## src/rtl/rtc_reader_pkg.sv

```systemverilog
// rtc_reader_pkg: RTC register map, reader FSM states, error codes and snapshot layout.
package rtc_reader_pkg;

    localparam logic [31:0] CUR_SEC_REG   = 32'h0000_0000;
    localparam logic [31:0] CUR_MIN_REG   = 32'h0000_0004;
    localparam logic [31:0] CUR_HOURS_REG = 32'h0000_0008;
    localparam logic [31:0] CUR_DOW_REG   = 32'h0000_000C;
    localparam logic [31:0] CUR_DOM_REG   = 32'h0000_0010;
    localparam logic [31:0] CUR_MONTH_REG = 32'h0000_0014;
    localparam logic [31:0] CUR_YEAR_REG  = 32'h0000_0018;

    // Slot 7 re-reads seconds to detect a roll-over during the sequence
    localparam logic [31:0] ADDR_TBL [0:7] = '{
        CUR_SEC_REG, CUR_MIN_REG, CUR_HOURS_REG, CUR_DOW_REG,
        CUR_DOM_REG, CUR_MONTH_REG, CUR_YEAR_REG, CUR_SEC_REG
    };

    typedef enum logic [2:0] {IDLE, SETUP, ACCESS, CHECK, DONE, ERR} state_t;

    localparam logic [1:0] ERR_NONE    = 2'b00;
    localparam logic [1:0] ERR_SLVERR  = 2'b01;
    localparam logic [1:0] ERR_TIMEOUT = 2'b10;
    localparam logic [1:0] ERR_RETRY   = 2'b11;

    typedef struct packed {
        logic [5:0]  sec;
        logic [5:0]  min;
        logic [7:0]  hours;
        logic [2:0]  dow;
        logic [4:0]  dom;
        logic [3:0]  month;
        logic [11:0] year;
    } snap_t;

endpackage

```

## src/rtl/apb_read_master.sv

```systemverilog
// apb_read_master: single APB read (SETUP then ACCESS) with a bounded PREADY wait.
module apb_read_master #(
    parameter int TIMEOUT = 16
) (
    input  logic        CLK_APB,
    input  logic        rstn_i,
    input  logic        req,
    input  logic [31:0] addr,
    output logic        done,
    output logic [31:0] rdata,
    output logic        slverr,
    output logic        timeout,
    output logic        PSEL,
    output logic        PENABLE,
    output logic [31:0] PADDR,
    input  logic [31:0] PRDATA,
    input  logic        PREADY,
    input  logic        PSLVERR
);

    localparam int CW = $clog2(TIMEOUT + 1);

    logic [CW-1:0] cnt;

    assign done    = PENABLE && PREADY;
    assign slverr  = done && PSLVERR;
    assign timeout = PENABLE && !PREADY && cnt == CW'(TIMEOUT - 1);
    assign rdata   = PRDATA;

    // A new req wins over completion so back-to-back reads re-enter SETUP
    always_ff @(posedge CLK_APB) begin
        if (!rstn_i) begin
            PSEL    <= 1'b0;
            PENABLE <= 1'b0;
            PADDR   <= '0;
            cnt     <= '0;
        end else if (req) begin
            PSEL    <= 1'b1;
            PENABLE <= 1'b0;
            PADDR   <= addr;
            cnt     <= '0;
        end else if (PSEL && !PENABLE) begin
            PENABLE <= 1'b1;
        end else if (done || timeout) begin
            PSEL    <= 1'b0;
            PENABLE <= 1'b0;
        end else if (PENABLE) begin
            cnt <= cnt + 1'b1;
        end
    end

endmodule

```

## src/rtl/rtc_snapshot_reader.sv

```systemverilog
// rtc_snapshot_reader: reads the seven RTC time registers over APB and publishes
// a coherent snapshot, retrying the sequence when seconds change mid-read.
module rtc_snapshot_reader
    import rtc_reader_pkg::*;
#(
    parameter int TIMEOUT   = 16,
    parameter int MAX_RETRY = 3
) (
    input  logic        CLK_APB,
    input  logic        rstn_i,
    input  logic        start_i,
    output logic        busy_o,
    output logic        valid_o,
    output logic [1:0]  err_o,
    output logic [5:0]  sec_o,
    output logic [5:0]  min_o,
    output logic [7:0]  hours_o,
    output logic [2:0]  dow_o,
    output logic [4:0]  dom_o,
    output logic [3:0]  month_o,
    output logic [11:0] year_o,
    output logic        PSEL,
    output logic        PENABLE,
    output logic        PWRITE,
    output logic [31:0] PADDR,
    output logic [31:0] PWDATA,
    input  logic [31:0] PRDATA,
    input  logic        PREADY,
    input  logic        PSLVERR
);

    localparam int RW = $clog2(MAX_RETRY + 1);

    state_t        state, state_n;
    logic [2:0]    idx;
    logic [RW-1:0] retry;
    snap_t         shadow, snap;
    logic [5:0]    resec;
    logic [31:0]   addr, rdata;
    logic [1:0]    err_n;
    logic          req, done, slverr, timeout, match;

    assign addr    = ADDR_TBL[state == ACCESS ? idx + 3'd1 : 3'd0];
    assign match   = resec == shadow.sec;
    assign busy_o  = state != IDLE;
    assign valid_o = state == DONE;
    assign PWRITE  = 1'b0;
    assign PWDATA  = '0;
    assign {sec_o, min_o, hours_o, dow_o, dom_o, month_o, year_o} = snap;

    apb_read_master #(.TIMEOUT(TIMEOUT)) u_apb (
        .CLK_APB (CLK_APB),
        .rstn_i  (rstn_i),
        .req     (req),
        .addr    (addr),
        .done    (done),
        .rdata   (rdata),
        .slverr  (slverr),
        .timeout (timeout),
        .PSEL    (PSEL),
        .PENABLE (PENABLE),
        .PADDR   (PADDR),
        .PRDATA  (PRDATA),
        .PREADY  (PREADY),
        .PSLVERR (PSLVERR)
    );

    always_comb begin
        state_n = state;
        req     = 1'b0;
        err_n   = ERR_NONE;
        case (state)
            IDLE: begin
                state_n = start_i ? SETUP : IDLE;
                req     = start_i;
            end
            SETUP: state_n = ACCESS;
            ACCESS: begin
                if (slverr) begin
                    state_n = ERR;
                    err_n   = ERR_SLVERR;
                end else if (done) begin
                    state_n = idx == 3'd7 ? CHECK : SETUP;
                    req     = idx != 3'd7;
                end else if (timeout) begin
                    state_n = ERR;
                    err_n   = ERR_TIMEOUT;
                end
            end
            CHECK: begin
                if (match) begin
                    state_n = DONE;
                end else if (retry < RW'(MAX_RETRY)) begin
                    state_n = SETUP;
                    req     = 1'b1;
                end else begin
                    state_n = ERR;
                    err_n   = ERR_RETRY;
                end
            end
            default: state_n = IDLE;
        endcase
    end

    always_ff @(posedge CLK_APB) begin
        if (!rstn_i) begin
            state  <= IDLE;
            idx    <= '0;
            retry  <= '0;
            err_o  <= ERR_NONE;
            shadow <= '0;
            resec  <= '0;
            snap   <= '0;
        end else begin
            state <= state_n;
            if (state == IDLE && start_i) begin
                idx   <= '0;
                retry <= '0;
                err_o <= ERR_NONE;
            end
            if (state_n == ERR)
                err_o <= err_n;
            if (done && !slverr) begin
                idx <= idx + 3'd1;
                case (idx)
                    3'd0:    shadow.sec   <= rdata[5:0];
                    3'd1:    shadow.min   <= rdata[5:0];
                    3'd2:    shadow.hours <= rdata[7:0];
                    3'd3:    shadow.dow   <= rdata[2:0];
                    3'd4:    shadow.dom   <= rdata[4:0];
                    3'd5:    shadow.month <= rdata[3:0];
                    3'd6:    shadow.year  <= rdata[11:0];
                    default: resec        <= rdata[5:0];
                endcase
            end
            if (state == CHECK) begin
                idx <= '0;
                if (!match)
                    retry <= retry + 1'b1;
                else
                    snap <= shadow;
            end
        end
    end

endmodule

```

## config.mk

```make
export PLATFORM = ihp-sg13g2
export DESIGN_NAME = rtc_snapshot_reader
export DESIGN_NICKNAME = d
export VERILOG_FILES = /design/src/rtl/rtc_reader_pkg.sv /design/src/rtl/apb_read_master.sv /design/src/rtl/rtc_snapshot_reader.sv
export SDC_FILE = /design/constraint.sdc
export NUM_CORES = 1
export LEC_CHECK = 0
export BUFFER_PORTS_ARGS = -buffer_cell sg13g2_buf_2
export CAP_MARGIN = 20
export CELL_PAD_IN_SITES_DETAIL_PLACEMENT = 1
export CELL_PAD_IN_SITES_GLOBAL_PLACEMENT = 2
export CORE_MARGIN = 20
export CORE_UTILIZATION = 38
export DETAILED_ROUTE_END_ITERATION = 8
export PLACE_DENSITY_LB_ADDON = 0.1
export SLEW_MARGIN = 20
export SYNTH_ARGS = -nofsm -noshare
export SYNTH_HDL_FRONTEND = slang
export SYNTH_SLANG_ARGS = --single-unit
```

## constraint.sdc

```tcl
create_clock -name CLK_APB -period 2.97 [get_ports CLK_APB]
set_input_delay 0.594 -clock CLK_APB [delete_from_list [all_inputs] [get_ports CLK_APB]]
set_output_delay 0.594 -clock CLK_APB [all_outputs]
set_load 0.01 [all_outputs]
```

== Yosys cells after proc, flatten, opt, wreduce, memory -nomap -nowiden ==
Memory sizes are Yosys's and may differ from the RTL's. A register that Yosys moved wholly into a read port is not among the register bits.
Cells that the tools add are included.
Storage, ports and cells
  memories kept: 1
  word-level logic and storage cells: 112
  ROM bits: 256
  flip-flop bits (word level): 111
Memories
  (no name shown): words 8, bits a word 32, read ports 1, clocked after memory_dff 1, write ports 0, RTL line rtc_snapshot_reader.sv:43  | assign addr = ADDR_TBL[state == ACCESS ? idx + 3'd1 : 3'd0];
Operators by class
  order comparisons: 1
  reductions and logical operators: 33
  bitwise logic cells: 5
  equal/unequal tests: 16
  muxes and demuxes: 31
  add/subtract/negate cells: 3
Operators with widths (count)
  3-bit two-way mux: 8
  2-bit two-way mux: 11
  2-bit AND reduction: 10
  3-bit == test, second input constant: 6
  3-bit by 2-bit == test with 1-bit output, second input constant: 4
  3-bit one-hot mux with 4 select lines: 1
  1-bit two-way mux: 9
  2-bit nonzero test: 4
  1-bit logical AND: 7
  7-bit OR reduction: 1
  3-bit by 1-bit == test with 1-bit output, second input constant: 2
  6-bit == test: 1
  3-bit zero test: 2
  5-bit by 1-bit adder with 5-bit output, second input constant: 1
  5-bit by 4-bit == test with 1-bit output, second input constant: 1
  1-bit zero test: 4
  1-bit NOT: 4
  3-bit NOT with 4-bit output: 1
  2-bit one-hot mux with 2 select lines: 1
  2-bit OR reduction: 2
  3-bit by 1-bit adder with 3-bit output, second input constant: 1
  3-bit inequality test, second input constant: 1
  1-bit one-hot mux with 3 select lines: 1
  3-bit AND reduction: 1
  other kinds (5): 5

== Longest topological paths before layout ==
Gate-level depths: netlist of run 1.
  depth after elaboration: 9
  depth in mapped cells: 9
  mapped depth without buffers: 5

== Hierarchy ==
From an unflattened synthesis of run 1, not the netlist that was laid out.
Unflattened totals
  cells, all modules: 677
  area, all modules: 12590.1 um^2
Modules (own cells, without submodules)
  rtc_snapshot_reader: cells an instance 495, times used 1, area an instance 9084.7 um^2, seq. area each 5094.8 um^2
  apb_read_master: cells an instance 182, times used 1, area an instance 3505.4 um^2, seq. area each 1910.6 um^2

== Least setup slack after synthesis of run 1 ==
Ideal clock, no wire load.
  kind: input to register
  from: in PSLVERR
  to: reg shadow[2] (netlist name)
  path slack: 1.528 ns
  stages: 8
  library setup time: 0.126 ns
  arrival: 1.316 ns
  data required time: 2.844 ns
  cell sequence: nand3b_1 > buf_4 > or2_1 > buf_4 > nor2_1 > buf_4 > nand2_1 > a21oi_1
On the way
  cells in the longest elaborated chain, start to end: 4
Ends and longest elaborated chain
  start: declaration: RTL line rtc_snapshot_reader.sv:29  | input logic PSLVERR
  1-bit logical AND: RTL line apb_read_master.sv:26  | assign slverr = done && PSLVERR;
  1-bit zero test: RTL line rtc_snapshot_reader.sv:123  | if (done && !slverr) begin
  1-bit logical AND: RTL line rtc_snapshot_reader.sv:123
  2-bit AND reduction (no source line)
  end: declaration: RTL line rtc_snapshot_reader.sv:37  | snap_t shadow, snap;
No other way between the ends.
A chain may end at the register's enable or synchronous reset.

== Worst setup path after layout of run 1 ==
  from: in PREADY
  to: reg shadow[28] (netlist name)
On the way
  cells in the longest elaborated chain, start to end: 5
Ends and longest elaborated chain
  start: declaration: RTL line rtc_snapshot_reader.sv:28  | input logic PREADY,
  1-bit logical AND (*): RTL line apb_read_master.sv:25  | assign done = PENABLE && PREADY;
  1-bit logical AND: RTL line apb_read_master.sv:26
  1-bit zero test: RTL line rtc_snapshot_reader.sv:123
  1-bit logical AND (*): RTL line rtc_snapshot_reader.sv:123
  2-bit AND reduction (no source line) (*)
Mark *: on every way between the ends. The rest lies on a longest branch, timed or not.

==> metrics.md, run 1 <==
| Metric | Value |
|---|---|
| Setup repair after global routing missed its margin | no |
| Share of synthesized area occupied by flip-flops and latches | 54.9% |
| Number of distinct library cell variants in the gate-level netlist after synthesis | 35 |
| Most common cell type on the critical path | sg13g2_buf_1 |
| Cell taking the most area after synthesis | sg13g2_dfrbpq_1 |
| Final design instance area without fill | 0.0130 mm2 |
| #FFs+latches synth | 114 |
| Initial Utilization | 39.2% |
| Static Leak | 807 nW |
| Parity-gate share of the synthesized area counting xor and xnor cells | 1.28% |
| Ranking of synthesized cells by instance count | sg13g2_dfrbpq_1, sg13g2_buf_1, sg13g2_a21oi_1 |
| Largest buffer count on any clock path | 3 |
| Number of antenna violations at the first check in global routing | 0 |
| Die Y-Extent | 204 um |
| Clock share of power | 50.3% |
| Flop pwr share | 47.1% |
| Largest family of logic cells by synthesized area | simple AND/OR/NAND/NOR gates |
| Number of diodes | 0 |
| Start of the worst register-to-register path | state[1] |
| Clock latency reported for the late side of the worst-skew pair | 0.37 ns |
| CTS Root Buffer Type | sg13g2_buf_8 |
| Global-route total usage across every layer | 6.98% |
| Wl on Metal2 | 11700 um |
| Worst EP arrival | 1.98 ns |
| Worst Clk Skew | 0.00393 ns |
| Setup Viol. Count Final | 0 |
| Die outline area | 0.0414 mm2 |
| Metal4 wire length | 161 um |
| Clock sink count | 114 |
| Power density cells | 342 mW/mm2 |
| Die width | 204 um |
| Drt first-iter violations | 168 |
| CTS tree | built |
| Routed length per instance | 26.2 um |
| Fraction of the mapped netlist area in compound gates | 8.96% |
| Fraction of the cycle the final worst path needs | 58.6% |
| Fin Setup TNS | 0 ns |
| Layout cell share with drive strength beyond 1 | 15.4% |
| Leading register cell type out of synthesis | sg13g2_dfrbpq_1 |
| Number of nets in the final layout | 843 |
| Hold Vio Cnt, Final | 0 |
| Maxcap violations | 0 |
| Average vias per placed instance | 4.98 |
| Internal Pwr Total | 3.73 mW |
| Drt pass-1 iters | 4 |
| Critical Path End Type | register |
| Combinational fraction of design power | 2.6% |
| CP max FO | 8 |
| Max stage delay on crit path | 0.34 ns |
| Gpl congestion | 0.606 |
| Register clock-pin slew on the reported worst setup and hold paths | 0.02 ns |
| Number of H-tree branching levels | 5 |
| DRC Markers | 0 |
| Mux share of post-synthesis cell area | 8.03% |
| Category of the most critical setup path | input port to register |
| Total via count in the routed design | 4071 |
| Detail Placement HPWL | 16400 um |
| Count of buffers inserted at the top-level ports | 69 |
| Final core utilization | 50.2% |
| Pins over their fanout limit | 1 |
| Maximum number of pins on one net before global-route repair | 17 |
| Sw Share | 16.2% |
| Startpoint types | input port |
| Worst path required time | 3.21 ns |
| Site row count | 42 |
| Number of gates resized after CTS | 0 |
| Residual overflow from global routing | 0 |
| Source of the worst hold timing path | u_apb.cnt[4] |
| Status | finished with violations |
| Cell area after placement | 0.0114 mm2 |
| Warning count from the yosys run | 1 |
| Synth top area cells | sg13g2_dfrbpq_1, sg13g2_mux2_1, sg13g2_buf_1 |
| Vias in the first global route | 4547 |
| Placeable core region | 0.0259 mm2 |
| Failing checks | fanout limit |
| Post-synthesis instance area | 0.0102 mm2 |
| Relative max-transition margin | 83.8% |
| Worst Tran Pin Value | 0.406 ns |
| Tap Count | 0 |
| Mapped Avg Cell Area | 17.7 um2 |
| Final Routed Wirelength | 21400 um |
| First-pass GRT wire length | 32700 um |
| Maximum operating frequency | 574 MHz |
| Post-CTS setup buffers | 0 |
| Cell count after synthesis | 576 |
| Critical Path Start | PREADY |
| Count of hold-fix buffers inserted at cts | 0 |
| Total Metal3 wirelength after detailed routing | 9550 um |
| Number of I/O pins | 152 |
| Cell with the most instances after synthesis | sg13g2_dfrbpq_1 |
| Final worst path period need | 1.74 ns |
| Switching power | 723 uW |
| HP Class | register to register |
| Share of the synthesized area in the top cell type | 54.9% |
| Post-synthesis share of cell area spent on and, or, nand and nor gates | 17.4% |
| Post-DRT Antenna Nets | 0 |
| Cell chain of the critical path | buf_2 > nand3b_1 > nor2_1 > and3_1 > buf_1 > buf_1 > nand2_1 > a21oi_1 |
| Number of buffers inserted during clock tree synthesis | 49 |
| Worst-case vdd ir drop | 0.00595 V |
| Pins over their slew limit | 0 |
| Critical-path top delay cell | sg13g2_nand3b_1 |
| Layout area overhead | 28.0% |
sequential cells by signal, indices dropped and copies added (netlist names):
register,flops
retry,2
err_o,2
dom_o,5
year_o,12
resec,6
shadow,44
u_apb.cnt,5
dow_o,3
min_o,6
idx,3
u_apb.PSEL,1
hours_o,8
month_o,4
u_apb.PADDR,3
sec_o,6
u_apb.PENABLE,1
state,3
layout by cell type (no fill, tap or decap), types with 3 or more instances in the layout:
cell type and count:
sg13g2_a21o_1 4, sg13g2_a21oi_1 62, sg13g2_a221oi_1 3, sg13g2_and2_1 51, sg13g2_and3_1 3, sg13g2_buf_1 36, sg13g2_buf_16 16, sg13g2_buf_2 69
sg13g2_buf_8 33, sg13g2_dfrbpq_1 114, sg13g2_inv_1 25, sg13g2_mux2_1 45, sg13g2_nand2_1 61, sg13g2_nand2b_1 32, sg13g2_nand3_1 5, sg13g2_nand3b_1 5
sg13g2_nand4_1 6, sg13g2_nor2_1 11, sg13g2_nor3_1 5, sg13g2_nor3_2 3, sg13g2_o21ai_1 28, sg13g2_or2_1 4, sg13g2_tiehi 114, sg13g2_tielo 62
sg13g2_xnor2_1 4, sg13g2_xor2_1 5
power by group through the flow:
stage,sequential [mW],clock (mW),combinational [mW]
6_report,2.09,2.24,0.117
5_1_grt,2.09,2.36,0.134
4_1_cts,2.09,2.27,0.110
3_5_place_dp,2.11,0,0.110
3_3_place_gp,2.11,0,0.109
2_1_floorplan,2.11,0,0.0983
routing by layer:
metal	global-route usage, %	vias up	part of all wire, %
Metal5	0	-	0
Metal4	0	0	0.75
Metal3	11.3	28	45
Metal2	17.3	1807	55
Metal1	-	2236	-
stage by stage:
| step | std cells | hold slack, ns | setup slack (ns) | power (mW) |
|---|---|---|---|---|
| floorplan | 750 | 0.268 | 1.53 | 2.21 |
| global placement | 755 | 0.284 | 0.888 | 2.22 |
| detailed placement | 755 | 0.283 | 0.878 | 2.22 |
| CTS | 818 | 0.292 | 1.25 | 4.47 |
| global route | 818 | 0.313 | 1.09 | 4.59 |
| finish | 818 | 0.294 | 1.23 | 4.45 |
layout make-up:
cell class	instances	area (um2)
Fill cell	1755	12900
Sequential cell	114	5580
Multi-Input combinational cell	349	3630
Clock buffer	49	1500
Tie cell	176	1280
Timing Repair Buffer	105	887
Clock inverter	14	76.2
Inverter	11	59.9
critical path, delay by kind of cell:
kind,cells,cell delay (ns)
AO/OA/AOI/OAI,1,0.08
buffers and inverters,3,0.43
AND/OR/NAND/NOR,4,0.87
worst paths after layout:
path | slack (ns) | end | cells past startpoint
worst max-delay path | 1.23 | shadow[28] | 8
worst min register to register | 0.29 | u_apb.cnt[4] | 1
worst max register to register | 1.29 | hours_o[4] | 6
worst min-delay path | 0.29 | u_apb.cnt[4] | 1
cell families (layout without fill, tap and decap cells):
family                 Yosys count  in the layout
other                            2            176
flip-flops                     114            114
AND/OR/NAND/NOR                198            198
AO/OA/AOI/OAI                   97             97
XOR/XNOR                         9              9
multiplexers                    45             45
buffers and inverters          111            179
(Power assumes the default switching activity.)
==> run 2, diff against run 1 <==
- ABC_AREA: not set -> 1
- CORE_UTILIZATION: 38 -> 34
- clock period: 2.97 -> 1.7 ns (I/O delays scaled with it)
==> metrics.md, run 2 <==
| Metric | Value |
|---|---|
| Mapped Avg Cell Area | 16.5 um2 |
| Startpoint types | register |
| #FFs+latches synth | 114 |
| Fin Setup TNS | 0 ns |
| Failing checks | fanout limit |
| Global-route total usage across every layer | 6.58% |
| Pins over their fanout limit | 1 |
| Routed length per instance | 24.4 um |
| Die width | 208 um |
| First-pass GRT wire length | 31600 um |
| Start of the worst register-to-register path | shadow[39] |
| Die outline area | 0.0431 mm2 |
| Maxcap violations | 0 |
| Number of gates resized after CTS | 0 |
| Setup Viol. Count Final | 0 |
| Post-synthesis instance area | 0.00956 mm2 |
| Register clock-pin slew on the reported worst setup and hold paths | 0.02 ns |
| Pins over their slew limit | 0 |
| R2r setup slk | 0.34 ns |
| Count of hold-fix buffers inserted at cts | 0 |
| Static Leak | 904 nW |
| Number of H-tree branching levels | 5 |
| Layout area overhead | 32.5% |
| Depth of the worst register-to-register path | 9 |
| Largest buffer count on any clock path | 3 |
| Vias in the first global route | 4637 |
| Initial Utilization | 35.1% |
| Hold Path End | shadow[8] |
| Cell area after placement | 0.0111 mm2 |
| Hold Vio Cnt, Final | 0 |
| Clock latency reported for the late side of the worst-skew pair | 0.37 ns |
| Clock sink count | 114 |
| Category of the most critical setup path | register to register |
| Detail Placement HPWL | 16100 um |
| Metal4 wire length | 100 um |
| Final design instance area without fill | 0.0127 mm2 |
| Count of buffers inserted at the top-level ports | 69 |
| Post-DRT Antenna Nets | 0 |
| Setup WS pre-CTS | 0.227 ns |
| CP max FO | 7 |
| Synth top area cells | sg13g2_dfrbpq_1, sg13g2_a21oi_1, sg13g2_o21ai_1 |
| Power density cells | 623 mW/mm2 |
| Setup repair after global routing missed its margin | no |
| Total Metal3 wirelength after detailed routing | 9580 um |
| Crit Reg-Reg Endpoint | sec_o[2] |
| Wl on Metal2 | 10900 um |
| CTS tree | built |
| Placeable core region | 0.0272 mm2 |
| Register with the highest flop count | shadow |
| Drt first-iter violations | 135 |
| Leading register cell type out of synthesis | sg13g2_dfrbpq_1 |
| Most frequent cells in the layout | sg13g2_dfrbpq_1, sg13g2_tiehi, sg13g2_a21oi_1 |
| Critical Path End Type | register |
| Cell count after synthesis | 579 |
| Flip-flop count of the largest register after layout | 44 |
| Maximum number of pins on one net before global-route repair | 17 |
| Hold path cells | 3 |
| Number of diodes | 0 |
| Drt pass-1 iters | 4 |
| Largest family of logic cells by synthesized area | compound AO/OA/AOI/OAI gates |
| Worst Tran Pin Value | 0.230 ns |
| Mux share of post-synthesis cell area | 0% |
| Final worst path period need | 1.36 ns |
| Share of the synthesized area in the top cell type | 58.4% |
| Fraction of the cycle the final worst path needs | 80.3% |
| Total via count in the routed design | 4127 |
| Number of I/O pins | 152 |
| Worst Slack Setup Final | 0.336 ns |
| Number of antenna violations at the first check in global routing | 0 |
| Tap Count | 0 |
| Warning count from the yosys run | 1 |
| Die Y-Extent | 208 um |
| Maximum operating frequency | 733 MHz |
| Placed cell count | 780 |
| Average vias per placed instance | 4.90 |
| Site row count | 43 |
| Layout cell share with drive strength beyond 1 | 18.6% |
| Critical-path top delay cell | sg13g2_nor2b_2 |
| Final Routed Wirelength | 20500 um |
| Status | finished with violations |
| Worst hold slack | 0.190 ns |
| Post-synthesis share of cell area spent on and, or, nand and nor gates | 8.80% |
| Worst-case vdd ir drop | 0.00827 V |
| DRC Markers | 0 |
| CTS Root Buffer Type | sg13g2_buf_8 |
| Fraction of the mapped netlist area in compound gates | 19.4% |
| Final cell count without fillers | 843 |
| Gpl congestion | 0.562 |
| Parity-gate share of the synthesized area counting xor and xnor cells | 0.911% |
| Post-CTS setup buffers | 0 |
| Cell taking the most area after synthesis | sg13g2_dfrbpq_1 |
| Number of distinct library cell variants in the gate-level netlist after synthesis | 30 |
| Share of synthesized area occupied by flip-flops and latches | 58.4% |
| Cell chain of the critical path | xnor2_1 > nand2_1 > nor2_2 > nand2_2 > nor2b_2 > buf_8 > buf_1 > o21ai_1 > a21oi_1 |
| Worst path required time | 1.94 ns |
| Worst EP arrival | 1.61 ns |
| Relative max-transition margin | 90.8% |
| HP Class | input port to register |
| Max stage delay on crit path | 0.21 ns |
| Number of nets in the final layout | 868 |
| Cell with the most instances after synthesis | sg13g2_dfrbpq_1 |
| Ranking of synthesized cells by instance count | sg13g2_dfrbpq_1, sg13g2_a21oi_1, sg13g2_o21ai_1 |
| Number of buffers inserted during clock tree synthesis | 49 |
| Worst Clk Skew | 0.00526 ns |
| Residual overflow from global routing | 0 |
| Source of the worst hold timing path | PRDATA[8] |
-- run 2: cell types whose count changed after synthesis, sizes merged, moves of 5 or more --
cell	delta
a21oi	+41
and2	-50
buf	-8
inv	+60
mux2	-45
nand2	-28
nand2b	-30
nand3	+5
nor2	+6
nor2b	+5
o21ai	+71
-- run 2: stage by stage --
| step | total power, mW | utilization, % |
|---|---|---|
| 2_1_floorplan | 3.94 | - |
| 3_3_place_gp | 4.01 | 40.7 |
| 3_5_place_dp | 4.01 | 40.7 |
| 4_1_cts | 7.94 | 46.5 |
| 5_1_grt | 8.15 | 46.5 |
| 6_report | 7.90 | 46.5 |
-- run 2: cell families (layout without fill, tap and decap cells) --
| logic type | after synthesis | after routing |
|---|---|---|
| compound gates | 204 | 204 |
| buf+inv | 163 | 253 |
| xor+xnor | 6 | 6 |
| other cells | 2 | 176 |
| flops | 114 | 114 |
| simple gates | 90 | 90 |
-- run 2: worst max path at each step --
stage / startpoint / to / slack [ns] / cells after the start
3_5_place_dp: PREADY / shadow[9] / 0.23 / 9
6_report: shadow[39] / sec_o[2] / 0.34 / 9
5_1_grt: shadow[39] / sec_o[0] / 0.16 / 9
4_1_cts: shadow[39] / month_o[0] / 0.28 / 9
3_3_place_gp: PREADY / shadow[10] / 0.25 / 9
2_1_floorplan: PREADY / shadow[10] / 0.59 / 8
-- run 2: power breakdown --
group / total (mW) / internal (mW) / switching, mW
clock: 3.90 / 2.81 / 1.09
combinational: 0.281 / 0.0773 / 0.203
sequential: 3.71 / 3.70 / 0.0185
total: 7.90 / 6.58 / 1.31
-- run 2: per-layer routing --
metal   track usage (%)  part of all wire (%)  up-vias
Metal5                0                     0        -
Metal4           0.0104                  0.49        0
Metal3             11.3                    47       18
Metal2             15.4                    53     1803
Metal1                -                     -     2306
-- run 2: worst max-delay path: cells and delay by family (launching register included) --
family	cells	cell delay, ns
compound gates	2	0.17
xor+xnor	1	0.10
buf+inv	2	0.30
flops	1	0.20
simple gates	4	0.48
-- run 2: cell type report --
cell class	instances	area [um2]
Clock buffer	49	1500
Clock inverter	14	76.2
Fill cell	1904	14600
Inverter	71	403
Multi-Input combinational cell	300	2790
Sequential cell	114	5580
Tie cell	176	1280
Timing Repair Buffer	119	1030
==> run 3, diff against run 2 <==
- clock period: 1.7 -> 1.4 ns (I/O delays scaled with it)
==> metrics.md, run 3 (synthesized netlist as in run 2, its figures left out) <==
| Metric | Value |
|---|---|
| Fin Setup TNS | 0 ns |
| Power density cells | 752 mW/mm2 |
| Maximum operating frequency | 802 MHz |
| Setup repair after global routing missed its margin | no |
| Fraction of the cycle the final worst path needs | 89.1% |
| Number of diodes | 0 |
| Hold Vio Cnt, Final | 0 |
| Gpl congestion | 0.560 |
| Detail Placement HPWL | 16300 um |
| Failing checks | fanout limit |
| Worst Clk Skew | 0.0231 ns |
| CP max FO | 6 |
| Most common cell type on the critical path | sg13g2_nor2_1 |
| CTS tree | built |
| Category of the most critical setup path | register to register |
| Critical Path Start | idx[1] |
| Number of H-tree branching levels | 5 |
| Startpoint types | register |
| Register with the highest flop count | shadow |
| Relative max-transition margin | 90.2% |
| Metal4 wire length | 345 um |
| Worst-case vdd ir drop | 0.0185 V |
| Crit. path cell count | 8 |
| Number of antenna violations at the first check in global routing | 0 |
| Most frequent cells in the layout | sg13g2_dfrbpq_1, sg13g2_tiehi, sg13g2_a21oi_1 |
| Worst hold slack | 0.114 ns |
| Register clock-pin slew on the reported worst setup and hold paths | 0.02 ns |
| Tap Count | 0 |
| Initial Utilization | 35.1% |
| Post-DRT Antenna Nets | 0 |
| Drt pass-1 iters | 4 |
| Die Y-Extent | 208 um |
| Number of buffers inserted during clock tree synthesis | 49 |
| Residual overflow from global routing | 0 |
| Number of I/O pins | 152 |
| Uppermost metal layer occupied by signal nets | Metal4 |
| Maximum number of pins on one net before global-route repair | 17 |
| Wl on Metal2 | 11000 um |
| R2r setup slk | 0.15 ns |
| Count of hold-fix buffers inserted at cts | 0 |
| Global-route total usage across every layer | 6.53% |
| Cell chain of the critical path | nand2_1 > o21ai_1 > nor2_1 > nor2_1 > nand2_2 > nor2_2 > inv_4 > nor3_2 |
| Count of buffers inserted at the top-level ports | 69 |
| Buffers & Inverters on Critical Path | 1 |
| Largest buffer count on any clock path | 3 |
| Depth of the worst register-to-register path | 8 |
| Routed length per instance | 24.6 um |
| First-pass GRT wire length | 31600 um |
| Setup WS pre-CTS | 0.0892 ns |
| Status | finished with violations |
| Total via count in the routed design | 4149 |
| Post-CTS setup buffers | 0 |
| Placed cell count | 788 |
| Layout area overhead | 33.4% |
| Critical Path End Type | register |
| Total Metal3 wirelength after detailed routing | 9520 um |
| Average vias per placed instance | 4.88 |
| Worst path required time | 1.63 ns |
| DRC Markers | 0 |
| Number of gates resized after CTS | 0 |
| Worst Tran Pin Value | 0.247 ns |
| Drt first-iter violations | 155 |
| Final worst path period need | 1.25 ns |
| Number of nets in the final layout | 876 |
| Start of the worst register-to-register path | idx[1] |
| Flip-flop count of the largest register after layout | 44 |
| Site row count | 43 |
| Vias in the first global route | 4526 |
| Die width | 208 um |
| Final cell count without fillers | 851 |
| Crit Reg-Reg Endpoint | u_apb.cnt[3] |
| Clock latency reported for the late side of the worst-skew pair | 0.38 ns |
| Crit path capture | u_apb.cnt[3] |
| HP Class | input port to register |
| Maxcap violations | 0 |
| Static Leak | 900 nW |
| Pins over their fanout limit | 1 |
| Final Routed Wirelength | 20900 um |
| Cell family with the largest share of critical-path delay | simple AND/OR/NAND/NOR gates |
| Worst Slack Setup Final | 0.153 ns |
| Filler Cell Count | 1888 |
| Critical-path top delay cell | sg13g2_dfrbpq_1 |
| Max stage delay on crit path | 0.23 ns |
| Placeable core region | 0.0272 mm2 |
| Worst EP arrival | 1.48 ns |
| Setup Viol. Count Final | 0 |
| Die outline area | 0.0431 mm2 |
| Layout cell share with drive strength beyond 1 | 19.2% |
| Pins over their slew limit | 0 |
| Clock sink count | 114 |
| CTS Root Buffer Type | sg13g2_buf_8 |
==> run 3: cell count changes in the layout (fill, tap and decap cells not counted) <==
| cell | before | now |
|---|---|---|
| sg13g2_buf_2 | 76 | 79 |
| sg13g2_buf_4 | 0 | 3 |
| sg13g2_buf_1 | 41 | 43 |
==> run 3: final cells by class <==
type                       instances  area (um2)  share of cell area [%]
tie                              176        1280                    10.0
timing repair buffer             127        1120                    8.78
inverter                          71         403                    3.16
multi-input combinational        300        2790                    21.9
clock buffer                      49        1500                    11.8
sequential                       114        5580                    43.8
clock inverter                    14        76.2                   0.598
==> run 3: worst min-delay path: stages <==
cell	delay, ns
sg13g2_buf_2	0.06
sg13g2_o21ai_1	0.09
sg13g2_a21oi_1	0.03
==> run 3: worst min path at each step <==
stage	start	endpoint	slack, ns	depth (start not counted)
floorplan	u_apb.cnt[4]	u_apb.cnt[4]	0.26	2
global placement	u_apb.cnt[4]	u_apb.cnt[4]	0.27	2
detailed placement	shadow[27]	hours_o[3]	0.28	2
CTS	PRDATA[8]	shadow[8]	0.11	3
global route	PRDATA[8]	shadow[8]	0.04	3
finish	PRDATA[8]	shadow[8]	0.11	3
==> run 3: power breakdown <==
| part | switching [mW] | internal, mW |
|---|---|---|
| logic | 0.246 | 0.0948 |
| clock network | 1.32 | 3.41 |
| registers | 0.0229 | 4.49 |
| total | 1.59 | 7.99 |
==> run 3: layer usage <==
metal / vias to the layer above / GRT usage, %
Metal3: 34 / 10.9
Metal5: - / 0
Metal4: 0 / 0
Metal2: 1810 / 15.7
Metal1: 2305 / -
==> run 3: through the flow <==
stage | util [%] | area, um2 | power, mW
3_5_place_dp | 41.0 | 11200 | 4.87
4_1_cts | 46.8 | 12800 | 9.65
2_1_floorplan | - | 10800 | 4.78
5_1_grt | 46.8 | 12800 | 9.91
3_3_place_gp | 41.0 | 11200 | 4.87
6_report | 46.8 | 12800 | 9.59
